[src/rtl/or_unit_rr_arbiter_pkg.sv]
// or_unit_rr_arbiter_pkg: shared FSM encodings and parameter defaults
package or_unit_rr_arbiter_pkg;
   localparam int N_DEF     = 4;
   localparam int IDW_DEF   = 2;
   localparam int CNT_W_DEF = 8;
   typedef enum logic [1:0] {
      ST_IDLE  = 2'd0,
      ST_ISSUE = 2'd1,
      ST_RESP  = 2'd2
   } state_t;
endpackage

[src/rtl/or_unit_rr_arbiter_if.sv]
// or_unit_rr_arbiter_if: requester-side bundle between requesters and the shared OR arbiter
interface or_unit_rr_arbiter_if
   import or_unit_rr_arbiter_pkg::*;
#(
   parameter int N     = N_DEF,
   parameter int IDW   = IDW_DEF,
   parameter int CNT_W = CNT_W_DEF
);
   logic [N-1:0]     req;
   logic [N-1:0]     a;
   logic [N-1:0]     b;
   logic [N-1:0]     gnt;
   logic             y_valid;
   logic             y;
   logic [IDW-1:0]   y_id;
   logic             busy;
   logic [CNT_W-1:0] op_count;
   modport master (output req, a, b, input gnt, y_valid, y, y_id, busy, op_count);
   modport slave  (input req, a, b, output gnt, y_valid, y, y_id, busy, op_count);
endinterface

[src/rtl/or_unit_rr_arbiter_rr_priority_pick.sv]
// rr_priority_pick: first set request after last, scanning upward modulo N
module rr_priority_pick
   import or_unit_rr_arbiter_pkg::*;
#(
   parameter int N   = N_DEF,
   parameter int IDW = IDW_DEF
) (
   input  logic [N-1:0]   req,
   input  logic [IDW-1:0] last,
   output logic           any,
   output logic [IDW-1:0] winner
);
   logic [IDW-1:0] idx;
   assign any = |req;
   // scanning from the far end lets the nearest candidate after last overwrite the others
   always_comb begin
      winner = '0;
      idx    = '0;
      for (int i = N - 1; i >= 0; i--) begin
         idx = IDW'((int'(last) + 1 + i) % N);
         if (req[idx]) winner = idx;
      end
   end
endmodule

[src/rtl/or_unit_rr_arbiter.sv]
// or_unit_rr_arbiter: round-robin sharing of one OR unit, one grant and one tagged result per transaction
module or_unit_rr_arbiter
   import or_unit_rr_arbiter_pkg::*;
#(
   parameter int N     = N_DEF,
   parameter int IDW   = IDW_DEF,
   parameter int CNT_W = CNT_W_DEF
) (
   input logic clk,
   input logic rst_n,
   or_unit_rr_arbiter_if.slave bus
);
   state_t           state;
   logic [IDW-1:0]   sel;
   logic [IDW-1:0]   last;
   logic [IDW-1:0]   winner;
   logic             any;
   logic [CNT_W-1:0] cnt;
   rr_priority_pick #(.N(N), .IDW(IDW)) u_pick (
      .req    (bus.req),
      .last   (last),
      .any    (any),
      .winner (winner)
   );
   assign bus.busy     = state != ST_IDLE;
   assign bus.op_count = cnt;
   // y/y_id double as the result registers, so they hold between pulses
   always_ff @(posedge clk or negedge rst_n) begin
      if (!rst_n) begin
         state       <= ST_IDLE;
         sel         <= '0;
         last        <= IDW'(N - 1);
         cnt         <= '0;
         bus.gnt     <= '0;
         bus.y_valid <= 1'b0;
         bus.y       <= 1'b0;
         bus.y_id    <= '0;
      end else begin
         bus.gnt     <= '0;
         bus.y_valid <= 1'b0;
         case (state)
            ST_IDLE: if (any) begin
               sel     <= winner;
               bus.gnt <= N'(1) << winner;
               state   <= ST_ISSUE;
            end
            ST_ISSUE: begin
               bus.y       <= bus.a[sel] | bus.b[sel];
               bus.y_id    <= sel;
               bus.y_valid <= 1'b1;
               last        <= sel;
               state       <= ST_RESP;
            end
            ST_RESP: begin
               cnt   <= &cnt ? cnt : cnt + 1'b1;
               state <= ST_IDLE;
            end
            default: state <= ST_IDLE;
         endcase
      end
   end
endmodule

[src/flat_wrapper.sv]
// flat-port wrapper written by rule: the top's interface ports become plain ports
module or_unit_rr_arbiter_flat import or_unit_rr_arbiter_pkg::*;
#(
   parameter int N     = N_DEF,
   parameter int IDW   = IDW_DEF,
   parameter int CNT_W = CNT_W_DEF
)
  (clk, rst_n, bus_req, bus_a, bus_b, bus_gnt, bus_y_valid, bus_y, bus_y_id, bus_busy, bus_op_count);
  or_unit_rr_arbiter_if #(.N(N), .IDW(IDW), .CNT_W(CNT_W)) bus_i ();
  input logic clk;
  input logic rst_n;
  input wire logic [$bits(bus_i.req)-1:0] bus_req;
  input wire logic [$bits(bus_i.a)-1:0] bus_a;
  input wire logic [$bits(bus_i.b)-1:0] bus_b;
  output wire logic [$bits(bus_i.gnt)-1:0] bus_gnt;
  output wire logic [$bits(bus_i.y_valid)-1:0] bus_y_valid;
  output wire logic [$bits(bus_i.y)-1:0] bus_y;
  output wire logic [$bits(bus_i.y_id)-1:0] bus_y_id;
  output wire logic [$bits(bus_i.busy)-1:0] bus_busy;
  output wire logic [$bits(bus_i.op_count)-1:0] bus_op_count;
  assign bus_i.req = bus_req;
  assign bus_i.a = bus_a;
  assign bus_i.b = bus_b;
  assign bus_gnt = bus_i.gnt;
  assign bus_y_valid = bus_i.y_valid;
  assign bus_y = bus_i.y;
  assign bus_y_id = bus_i.y_id;
  assign bus_busy = bus_i.busy;
  assign bus_op_count = bus_i.op_count;
  or_unit_rr_arbiter #(.N(N), .IDW(IDW), .CNT_W(CNT_W)) u_core (.clk(clk), .rst_n(rst_n), .bus(bus_i));
endmodule
[config.mk]
export PLATFORM = ihp-sg13g2
export DESIGN_NAME = or_unit_rr_arbiter_flat
export DESIGN_NICKNAME = d
export VERILOG_FILES = /design/src/rtl/or_unit_rr_arbiter_pkg.sv /design/src/rtl/or_unit_rr_arbiter_if.sv /design/src/rtl/or_unit_rr_arbiter_rr_priority_pick.sv /design/src/rtl/or_unit_rr_arbiter.sv /design/src/flat_wrapper.sv
export SDC_FILE = /design/constraint.sdc
export NUM_CORES = 1
export LEC_CHECK = 0
export ABC_AREA = 1
export BUFFER_PORTS_ARGS = -buffer_cell sg13g2_buf_2
export CAP_MARGIN = 30
export CORE_MARGIN = 25
export CORE_UTILIZATION = 52
export CTS_CLUSTER_SIZE = 4
export DETAILED_ROUTE_END_ITERATION = 7
export HOLD_SLACK_MARGIN = 0.02
export PLACE_DENSITY = 0.79
export SLEW_MARGIN = 15
export SYNTH_ARGS = -nofsm -noshare
export SYNTH_HDL_FRONTEND = slang
export SYNTH_SLANG_ARGS = --single-unit
[constraint.sdc]
create_clock -name clk -period 1.2 [get_ports clk]
set_input_delay 0.06 -clock clk [delete_from_list [all_inputs] [get_ports clk]]
set_output_delay 0.06 -clock clk [all_outputs]
set_load 0.02 [all_outputs]
; ---- Word level (Yosys, flattened, before mapping)
; Cells that the tools add are included.
; W data, S select, Z words.
[totals]
reg_bits = 22
in_bits = 14
word_cells = 51
[op_classes]
n_addsub = 5
n_lt_le_gt_ge = 5
eq_ne = 3
shifts = 1
n_mux = 21
n_bitwise = 2
n_reduce_logical = 6
[op_table]
columns = op, n
row1 = $lt A2 B3 Y1 const B, 5
row2 = $bmux W1 S2, 6
row3 = $mux W2, 5
row4 = $add A8 B1 Y8 const B, 1
row5 = $mux W4, 2
row6 = $reduce_and A8 Y1, 1
row7 = $mux W1, 7
row8 = $add A2 B1 Y2 const B, 2
row9 = $add A2 B2 Y2 const B, 2
row10 = $pmux W2 S2, 1
row11 = $reduce_and A2 Y1, 2
row12 = $reduce_or A4 Y1, 1
row13 = $shl A1 B2 Y4 const A, 1
row14 = $eq A2 B1 Y1 const B, 1
row15 = $eq A2 B2 Y1 const B, 1
row16 = $logic_not A2 Y1, 1
row17 = $ne A2 B1 Y1 const B, 1
row18 = $reduce_bool A2 Y1, 1
row19 = $not A1 Y1, 1
row20 = $or A1 B1 Y1, 1

; ---- Depth between registers and ports, before layout
; Gate-level depths: netlist of the first run.
[logic_depth]
ltp_word = 11
depth_mapped = 11

; ---- Hierarchy
; Synthesis of the first run repeated with hierarchy kept, for this count alone.
[unflattened]
hier_cells = 129
area_unflattened_um2 = 2003.1
[modules_own_cells]
columns = mod, instances, cells_per_inst, area_each_um2
row1 = or_unit_rr_arbiter, 1, 91, 1672.8
row2 = rr_priority_pick, 1, 38, 330.2

; ---- Least setup slack after synthesis of the first run
; Ideal clock, no wire load.
[synth_path]
path_type = flip-flop to flip-flop
from = reg u_core.cnt[0] (netlist: u_core.bus.op_count[0])
to = reg u_core.cnt[0] (netlist: u_core.bus.op_count[0])
setup_time_ns = 0.128
arrival_ns = 0.895
t_required_ns = 1.072
path_slack_ns = 0.178
stages_incl_launch_ff = 6
n_path_buf = 0
period_less_slack_ns = 1.022
path_cell_list = dfrbpq_1 nand3_1 nor3_2 nand4_1 nand2_2 xnor2_1
[synth_between]
elab_chain_len = 3
elab_cells_between_ends = 4
cone_classes = add/sub: 1 / bitwise: 1 / reduce/logical: 2
[synth_lines]
columns = item, line
row1 = "start, declared", or_unit_rr_arbiter.sv:18  ; logic [CNT_W-1:0] cnt;
row2 = "start signal, assigned", or_unit_rr_arbiter.sv:55  ; cnt <= &cnt ? cnt : cnt + 1'b1;
row3 = "parallel branches: the longest is 3 deep, another holds $add A8 B1 Y8", --
; Parallel ways; which one is timed is not known.
; A chain may end at the register's enable or synchronous reset.

; ---- Worst setup path in the final report of the first run
[layout_path]
from = reg u_core.cnt[0] (netlist: u_core.bus.op_count[0])
to = reg u_core.cnt[3] (netlist: u_core.bus.op_count[3])
; The elaborated chain is that of the path after synthesis.

==> results of run 1 <==
==> flip-flops by register name, indices dropped and copies added (netlist names) <==
register	count
u_core.bus.gnt	4
u_core.bus.op_count	8
u_core.last	2
u_core.bus.y_id	2
u_core.state	2
u_core.sel	2
u_core.bus.y	1
u_core.bus.y_valid	1
==> layout by cell type, fill, tap and decap left out, drive strengths merged <==
master / count
dfrbpq: 22
xor2: 2
nand3: 4
a21oi: 8
nor4: 1
nand4: 1
xnor2: 5
nor3: 9
and2: 1
nand2: 36
buf: 39
nor2b: 1
o21ai: 6
nor2: 12
a21o: 3
inv: 23
==> cells by family (layout without fill, tap and decap cells) <==
group,Yosys count,count (layout),synth area share
flip-flops,22,22,0.535
XOR/XNOR,7,7,0.0504
AND/OR/NAND/NOR,65,65,0.262
buffers and inverters,22,62,0.0711
AO/OA/AOI/OAI,17,17,0.0819
==> worst paths after layout <==
kind / from / end / slack, ns / cells after the start
setup / recovery: u_core.bus.op_count[0] / u_core.bus.op_count[3] / 0.11 / 6
hold / removal: rst_n / u_core.bus.y / 0.11 / 1
setup reg to reg: u_core.bus.op_count[0] / u_core.bus.op_count[3] / 0.11 / 6
hold reg to reg: u_core.bus.y / u_core.bus.y / 0.30 / 2
max in group asynchronous: rst_n / u_core.bus.gnt[0] / 0.79 / 2
min in group clk: bus_req[0] / u_core.state[0] / 0.17 / 3
==> metrics by stage <==
| step | hold slack [ns] | total power [W] | area (sq um) | cells |
|---|---|---|---|---|
| after floorplan | 0.157 | 0.00220 | 2020 | 133 |
| after global placement | 0.283 | 0.00245 | 2290 | 165 |
| after detailed placement | 0.284 | 0.00251 | 2290 | 165 |
| after CTS | 0.103 | 0.00274 | 2340 | 172 |
| after global routing | 0.0940 | 0.00293 | 2360 | 173 |
| final | 0.107 | 0.00274 | 2360 | 173 |
==> power groups by stage <==
stage / Clock, W / Combinational [W] / Sequential, W
2_1_floorplan: 0 / 0.000635 / 0.00157
3_3_place_gp: 0 / 0.000945 / 0.00150
3_5_place_dp: 0 / 0.000988 / 0.00152
4_1_cts: 0.000246 / 0.000989 / 0.00150
5_1_grt: 0.000275 / 0.00112 / 0.00154
6_report: 0.000239 / 0.000986 / 0.00151
==> per-layer routing <==
| layer | vias to the layer above | routed length (um) |
|---|---|---|
| Metal3 | 17 | 1680 |
| Metal5 | - | 2 |
| Metal2 | 420 | 2180 |
| Metal1 | 513 | - |
| Metal4 | 2 | 53 |
==> area by class of cell <==
class / count / area (sq um) / share of cell area
repair buffers: 34 / 301 / 0.128
multi-input cells: 89 / 795 / 0.337
flip-flops and latches: 22 / 1090 / 0.460
clock inverters: 2 / 10.9 / 0.00462
inverters: 21 / 120 / 0.0508
clock buffers: 5 / 45.4 / 0.0192
==> timing repair <==
item	4_1_cts	5_1_grt
setup buffers	0	1
gates resized for setup	0	4
endpoints found under the setup margin	0	9
==> metrics.csv, run 1 <==
metric;value;unit
drt-total-wl;3920;um
synth_seq_area_share;0.535;
grtUsagemetal3;0.0690;
drtIter0Drc;61;
drt-pass1-iter-count;4;
clk_path_buf_depth;2;
routabilityCongestion;0.524;
worstMarginPinSlew;0.229;ns
final.min_clock_period;1.09;ns
synth_top_area_frac;0.535;
drive_above_1_share;0.260;
grt_max_degree;9;
p_sw_frac;0.328;
synthFlopType;dfrbpq_1;
metal4_usage;0;
antenna_left;0;
p_comb_frac;0.360;
crit_family;simple AND/OR/NAND/NOR gates;
critPathArrivalTime;1.15;ns
cpPeakStageDelay;0.23;ns
drv_fanout;0;
routed_via_density;5.50;
p_leak;94.3;nW
die_x;112;um
use_metal2;0.116;
drc;0;
yosysWarnings;1;
clk_pin_slew;0.07;ns
area_delta_synth_final;16.9;%
antenna_found_initial;0;
worst_setup_path_end_kind;flop;
setup_viol_count_final;0;
syn_nets;147;
rsz0062_at_grt;no;
core_area;3720;sq um
die_area;12600;sq um
hold_class;in2async;
cts_max_level;2;
tns;0;ns
finalClockSkew;0.00329;ns
max_freq;921;MHz
fin_util;0.634;
num_vias;952;
top_usage_layer;Metal2;
clkPwrFrac;0.087;
grt_pass1_vias;957;
status;finished, final reports clean;
synthCells;133;
clk_latency;0.19;ns
synth.area.top_cells;dfrbpq_1 (53%), nand2_1 (12%), inv_1 (5.4%), nor2_1 (4.3%), a21oi_1 (3.6%);
grt.overflow.total;0;
cp.required;1.26;ns
synthTopCellsByCount;nand2_1 (32), dfrbpq_1 (22), inv_1 (20), nor2_1 (12);
synth_area_leader_cell;dfrbpq_1;
root_buffer;buf_2;
critical_path_class;reg2reg;
post-route-period-util;0.905;
postCtsHoldBufs;0;
ios;31;
cp-start-kind;flop;
peakVddDrop;7520;uV
pwr-share-seq;0.553;
grt_pass1_wl;6130;um
maxCapViolCount;0;
path_max_fanout;7;
nNetsFinal;187;
slew_viol_final;0;
wire_per_inst;22.6;um
synth_cell_types;19;
cts_made_buffers;5;
die_y;112;um
fillers;206;
hold_viol;0;
slowest_stage;dfrbpq_2;
ys_ff_latch;22;
cts_tree;done;
taps;0;
crit_chain;nand3_1 -> nor3_2 -> nand4_1 -> nand2_2 -> nand2_1 -> o21ai_1;
switchingPower;0.000897;W
numClockSinks;22;
syn_avg_cell_area;15.2;sq um
netlist_area;2020;sq um
critPathBufInv;0;
max-slew-margin-rel;0.909;
power_density;1160;nW/um^2
cell_internal_pwr;0.00184;W
num_rows;16;
fin_ws;0.114;ns
initial_utilization;0.542;
track_usage;0.0449;
port_buffers;30;
place_ws;0.0480;ns
antennaDiodeCount;0;
dp_hpwl;3290;um
synthMostInstantiatedCell;nand2_1;
No activity file was read; power rests on OpenSTA's default activity.
==> inputs of run 2 (changes only) <==
==> constraint.sdc (replaced) <==
create_clock -name clk -period 1 [get_ports clk]
set_input_delay 0.05 -clock clk [delete_from_list [all_inputs] [get_ports clk]]
set_output_delay 0.05 -clock clk [all_outputs]
set_load 0.02 [all_outputs]
==> metrics.csv, run 2 (synthesis results as in run 1) <==
metric;value;unit
postCtsHoldBufs;0;
setup_viol_count_final;11;
cts_tree;done;
place_ws;-0.0705;ns
ios;31;
peakVddDrop;6460;uV
grt.overflow.total;0;
antennaDiodeCount;0;
core_area;3720;sq um
crit_path_frequent_cell;nand2_2;
root_buffer;buf_2;
status;finished, violations left;
die_area;12600;sq um
clk_path_buf_depth;2;
final_cell_mix;buf_2 (37), nand2_2 (24), inv_1 (21);
hold_viol;0;
slowest_stage;dfrbpq_2;
drt-total-wl;4310;um
drv_fanout;0;
fin_ws;-0.0723;ns
antenna_left;0;
r2r_start;u_core.last[0];
hold_class;in2async;
area_delta_synth_final;28.4;%
final_cells;190;
seqCellArea;1090;sq um
reg2reg_to;u_core.bus.gnt[0];
cts_made_buffers;5;
largest_reg_flops;8;
track_usage;0.0472;
routabilityCongestion;0.524;
dpl.cell_count;172;
clk_pin_slew;0.07;ns
crit_chain;xor2_1 -> buf_2 -> nand2_2 -> nand2_2 -> nand2_2 -> nand2_2 -> nand2_2 -> nand2_2 -> and2_1;
die_x;112;um
cp-start-kind;flop;
power_density;1410;nW/um^2
num_rows;16;
reg2regPathDepth;9;
die_y;112;um
rsz0062_at_grt;yes;
fin_util;0.696;
drive_above_1_share;0.379;
final.min_clock_period;1.07;ns
critical_path_class;reg2reg;
clk_latency;0.20;ns
maxCapViolCount;0;
wire_per_inst;22.7;um
nNetsFinal;204;
max_freq;933;MHz
antenna_found_initial;0;
taps;0;
drtIter0Drc;92;
cp.required;1.08;ns
cts_max_level;2;
routed_via_density;5.52;
post-route-period-util;1.07;
grt_pass1_vias;1024;
critPathArrivalTime;1.15;ns
grt_pass1_wl;6460;um
slew_viol_final;0;
final_common_cell;buf_2;
fillers;181;
worstMarginPinSlew;0.224;ns
worst_setup_path_end_kind;flop;
multiInputGateArea;880;sq um
drt-pass1-iter-count;4;
max-slew-margin-rel;0.911;
dp_hpwl;3220;um
initial_utilization;0.542;
p_leak;85.9;nW
violations;negative setup slack;
numClockSinks;22;
grt_max_degree;9;
worst-r2r-setup-slack;-0.07;ns
num_vias;1048;
drc;0;
path_max_fanout;7;
port_buffers;30;
finalClockSkew;0.00667;ns
cpPeakStageDelay;0.26;ns
-- run 2: per-layer routing --
layer | GRT usage | wire length, um | vias to the layer above
Metal1 | - | - | 551
Metal2 | 0.121 | 2440 | 470
Metal3 | 0.0733 | 1710 | 27
Metal4 | 0 | 162 | 0
Metal5 | 0 | 0 | -
-- run 2: worst max path at each step --
stage | startpoint | endpoint | slack [ns] | cells past startpoint
2_1_floorplan | u_core.bus.op_count[2] | u_core.bus.op_count[0] | 0.002 | 5
3_3_place_gp | u_core.last[0] | u_core.bus.gnt[2] | 0.002 | 7
3_5_place_dp | u_core.last[0] | u_core.bus.gnt[0] | -0.07 | 8
4_1_cts | u_core.last[0] | u_core.bus.gnt[0] | 0.0003 | 9
5_1_grt | u_core.last[0] | u_core.bus.gnt[0] | -0.17 | 9
6_report | u_core.last[0] | u_core.bus.gnt[0] | -0.07 | 9
-- run 2: final cells by class --
cell class                      instances  share of cell area
Sequential cell                        22               0.419
Multi-Input combinational cell         89               0.340
Clock inverter                          2             0.00421
Timing Repair Buffer                   51               0.172
Inverter                               21              0.0470
Clock buffer                            5              0.0175
-- run 2: through the flow --
step / instance area, sq um / hold slack, ns / TNS [ns] / total power [W]
5_1_grt: 2590 / 0.0779 / -1.24 / 0.00389
2_1_floorplan: 2020 / 0.147 / 0 / 0.00265
4_1_cts: 2430 / 0.0857 / 0 / 0.00339
3_3_place_gp: 2340 / 0.282 / 0 / 0.00299
6_report: 2590 / 0.0906 / -0.436 / 0.00365
3_5_place_dp: 2340 / 0.294 / -0.355 / 0.00307
-- run 2: worst max-delay path, delay by kind of cell, from the launching register on --
| kind | cells | cell delay, ns |
|---|---|---|
| buffers and inverters | 1 | 0.13 |
| DFF | 1 | 0.26 |
| xor gates and xnor gates | 1 | 0.17 |
| and+or+nand+nor | 7 | 0.41 |
-- run 2: repair_timing --
action | 4_1_cts | 5_1_grt
setup endpoints to repair | 10 | 12
hold endpoints to repair | 0 | 0
resized for setup | 3 | 25
pin swaps | 1 | 13
setup buffers | 3 | 9
cloned | 0 | 0
-- run 2: power breakdown --
group	total, W	internal, W	switching, W
combinational	0.00158	0.000635	0.000943
sequential	0.00178	0.00165	0.000134
clock	0.000289	0.000106	0.000183
total	0.00365	0.00239	0.00126
==> inputs of run 3 (changes only) <==
--- a/config.mk
+++ b/config.mk
@@ -7,14 +7,15 @@
 export LEC_CHECK = 0
 export ABC_AREA = 1
 export BUFFER_PORTS_ARGS = -buffer_cell sg13g2_buf_2
-export CAP_MARGIN = 30
 export CORE_MARGIN = 25
 export CORE_UTILIZATION = 52
 export CTS_CLUSTER_SIZE = 4
 export DETAILED_ROUTE_END_ITERATION = 7
 export HOLD_SLACK_MARGIN = 0.02
+export MAX_ROUTING_LAYER = Metal4
 export PLACE_DENSITY = 0.79
 export SLEW_MARGIN = 15
 export SYNTH_ARGS = -nofsm -noshare
 export SYNTH_HDL_FRONTEND = slang
 export SYNTH_SLANG_ARGS = --single-unit
+export TNS_END_PERCENT = 20
==> metrics.csv, run 3 (synthesis results as in run 1) <==
metric;value;unit
nNetsFinal;202;
crit_family;simple AND/OR/NAND/NOR gates;
critical_path_class;reg2reg;
clk_latency;0.20;ns
critPathArrivalTime;1.14;ns
fin_ws;-0.0522;ns
status;finished, violations left;
place_area;2340;sq um
antenna_found_initial;0;
cts_tree;done;
post-route-period-util;1.05;
fillers;185;
die_y;112;um
peakVddDrop;10100;uV
final_cell_mix;buf_2 (38), inv_1 (21), nand2_2 (20);
final_common_cell;buf_2;
setup_viol_count_final;5;
stdcell_area;2550;sq um
core_area;3720;sq um
grt_pass1_vias;1028;
p_leak;87.4;nW
tns;-0.215;ns
largest_reg_flops;8;
max-slew-margin-rel;0.910;
cp-start-kind;flop;
crit_chain;xor2_1 -> buf_2 -> nand2_2 -> nand2_2 -> nand2_2 -> nand2_2 -> nand2_2 -> nand2_2 -> and2_1;
drtIter0Drc;56;
violations;negative setup slack;
worst-r2r-setup-slack;-0.05;ns
maxCapViolCount;0;
hold_class;in2async;
initial_utilization;0.542;
num_rows;16;
postCtsHoldBufs;0;
final.min_clock_period;1.05;ns
grt_pass1_wl;6470;um
crit_path_frequent_cell;nand2_2;
die_x;112;um
fin_util;0.686;
place_ws;-0.0705;ns
drt-total-wl;4140;um
dp_hpwl;3220;um
drive_above_1_share;0.367;
wire_per_inst;22.0;um
clk_path_buf_depth;2;
routed_via_density;5.36;
drc;0;
ios;31;
grt.overflow.total;0;
num_vias;1007;
dpl.cell_count;172;
rsz0062_at_grt;yes;
antenna_left;0;
taps;0;
max_freq;950;MHz
finalClockSkew;0.00757;ns
cp.required;1.09;ns
final_cells;188;
root_buffer;buf_2;
port_buffers;30;
path_max_fanout;7;
routabilityCongestion;0.649;
slowest_stage;dfrbpq_2;
track_usage;0.0655;
grt_max_degree;9;
worstMarginPinSlew;0.227;ns
hold_viol;0;
slew_viol_final;0;
area_delta_synth_final;26.5;%
worst_setup_path_end_kind;flop;
cpPeakStageDelay;0.25;ns
die_area;12600;sq um
drv_fanout;0;
antennaDiodeCount;0;
power_density;1410;nW/um^2
numClockSinks;22;
clk_pin_slew;0.07;ns
cts_max_level;2;
drt-pass1-iter-count;4;
cts_made_buffers;5;
critPathBufInv;1;
[run 3: changes by cell type in the layout (fill, tap and decap cells not counted), sizes merged]
cell / change
buf: -2
[run 3: through the flow]
stage | hold slack [ns] | total power [W]
3_5_place_dp | 0.294 | 0.00307
2_1_floorplan | 0.147 | 0.00265
3_3_place_gp | 0.282 | 0.00299
4_1_cts | 0.0857 | 0.00339
6_report | 0.0871 | 0.00360
5_1_grt | 0.0779 | 0.00384
[run 3: final timing paths]
kind                                start                endpoint  cells past startpoint
setup / recovery           u_core.last[0]       u_core.bus.gnt[0]                      9
hold / removal                      rst_n            u_core.bus.y                      1
setup reg to reg           u_core.last[0]       u_core.bus.gnt[0]                      9
hold reg to reg              u_core.bus.y            u_core.bus.y                      2
max in group asynchronous           rst_n  u_core.bus.op_count[5]                      2
min in group clk               bus_req[0]         u_core.state[0]                      3
[run 3: layer usage]
metal	wire, um	vias up	global-route usage
Metal1	-	543	-
Metal2	2330	446	0.121
Metal3	1720	18	0.0733
Metal4	98	0	0
Metal5	0	-	-
[run 3: timing repair]
action                                  4_1_cts  5_1_grt
gates cloned                                  0        0
hold endpoints to repair                      0        0
pin swaps                                     1        7
setup buffers                                 3        7
gates resized for setup                       3       21
endpoints found under the setup margin       10       12
[run 3: cell type report]
class,count,area [sq um],area share
Sequential cell,22,1090,0.426
Clock inverter,2,10.9,0.00427
Timing Repair Buffer,49,415,0.163
Inverter,21,122,0.0477
Clock buffer,5,45.4,0.0178
Multi-Input combinational cell,89,871,0.342
[run 3: where the power goes]
part	total, W	switching (W)	internal [W]
Clock	0.000291	0.000185	0.000106
Combinational	0.00153	0.000922	0.000606
Sequential	0.00178	0.000128	0.00165
Total	0.00360	0.00123	0.00236
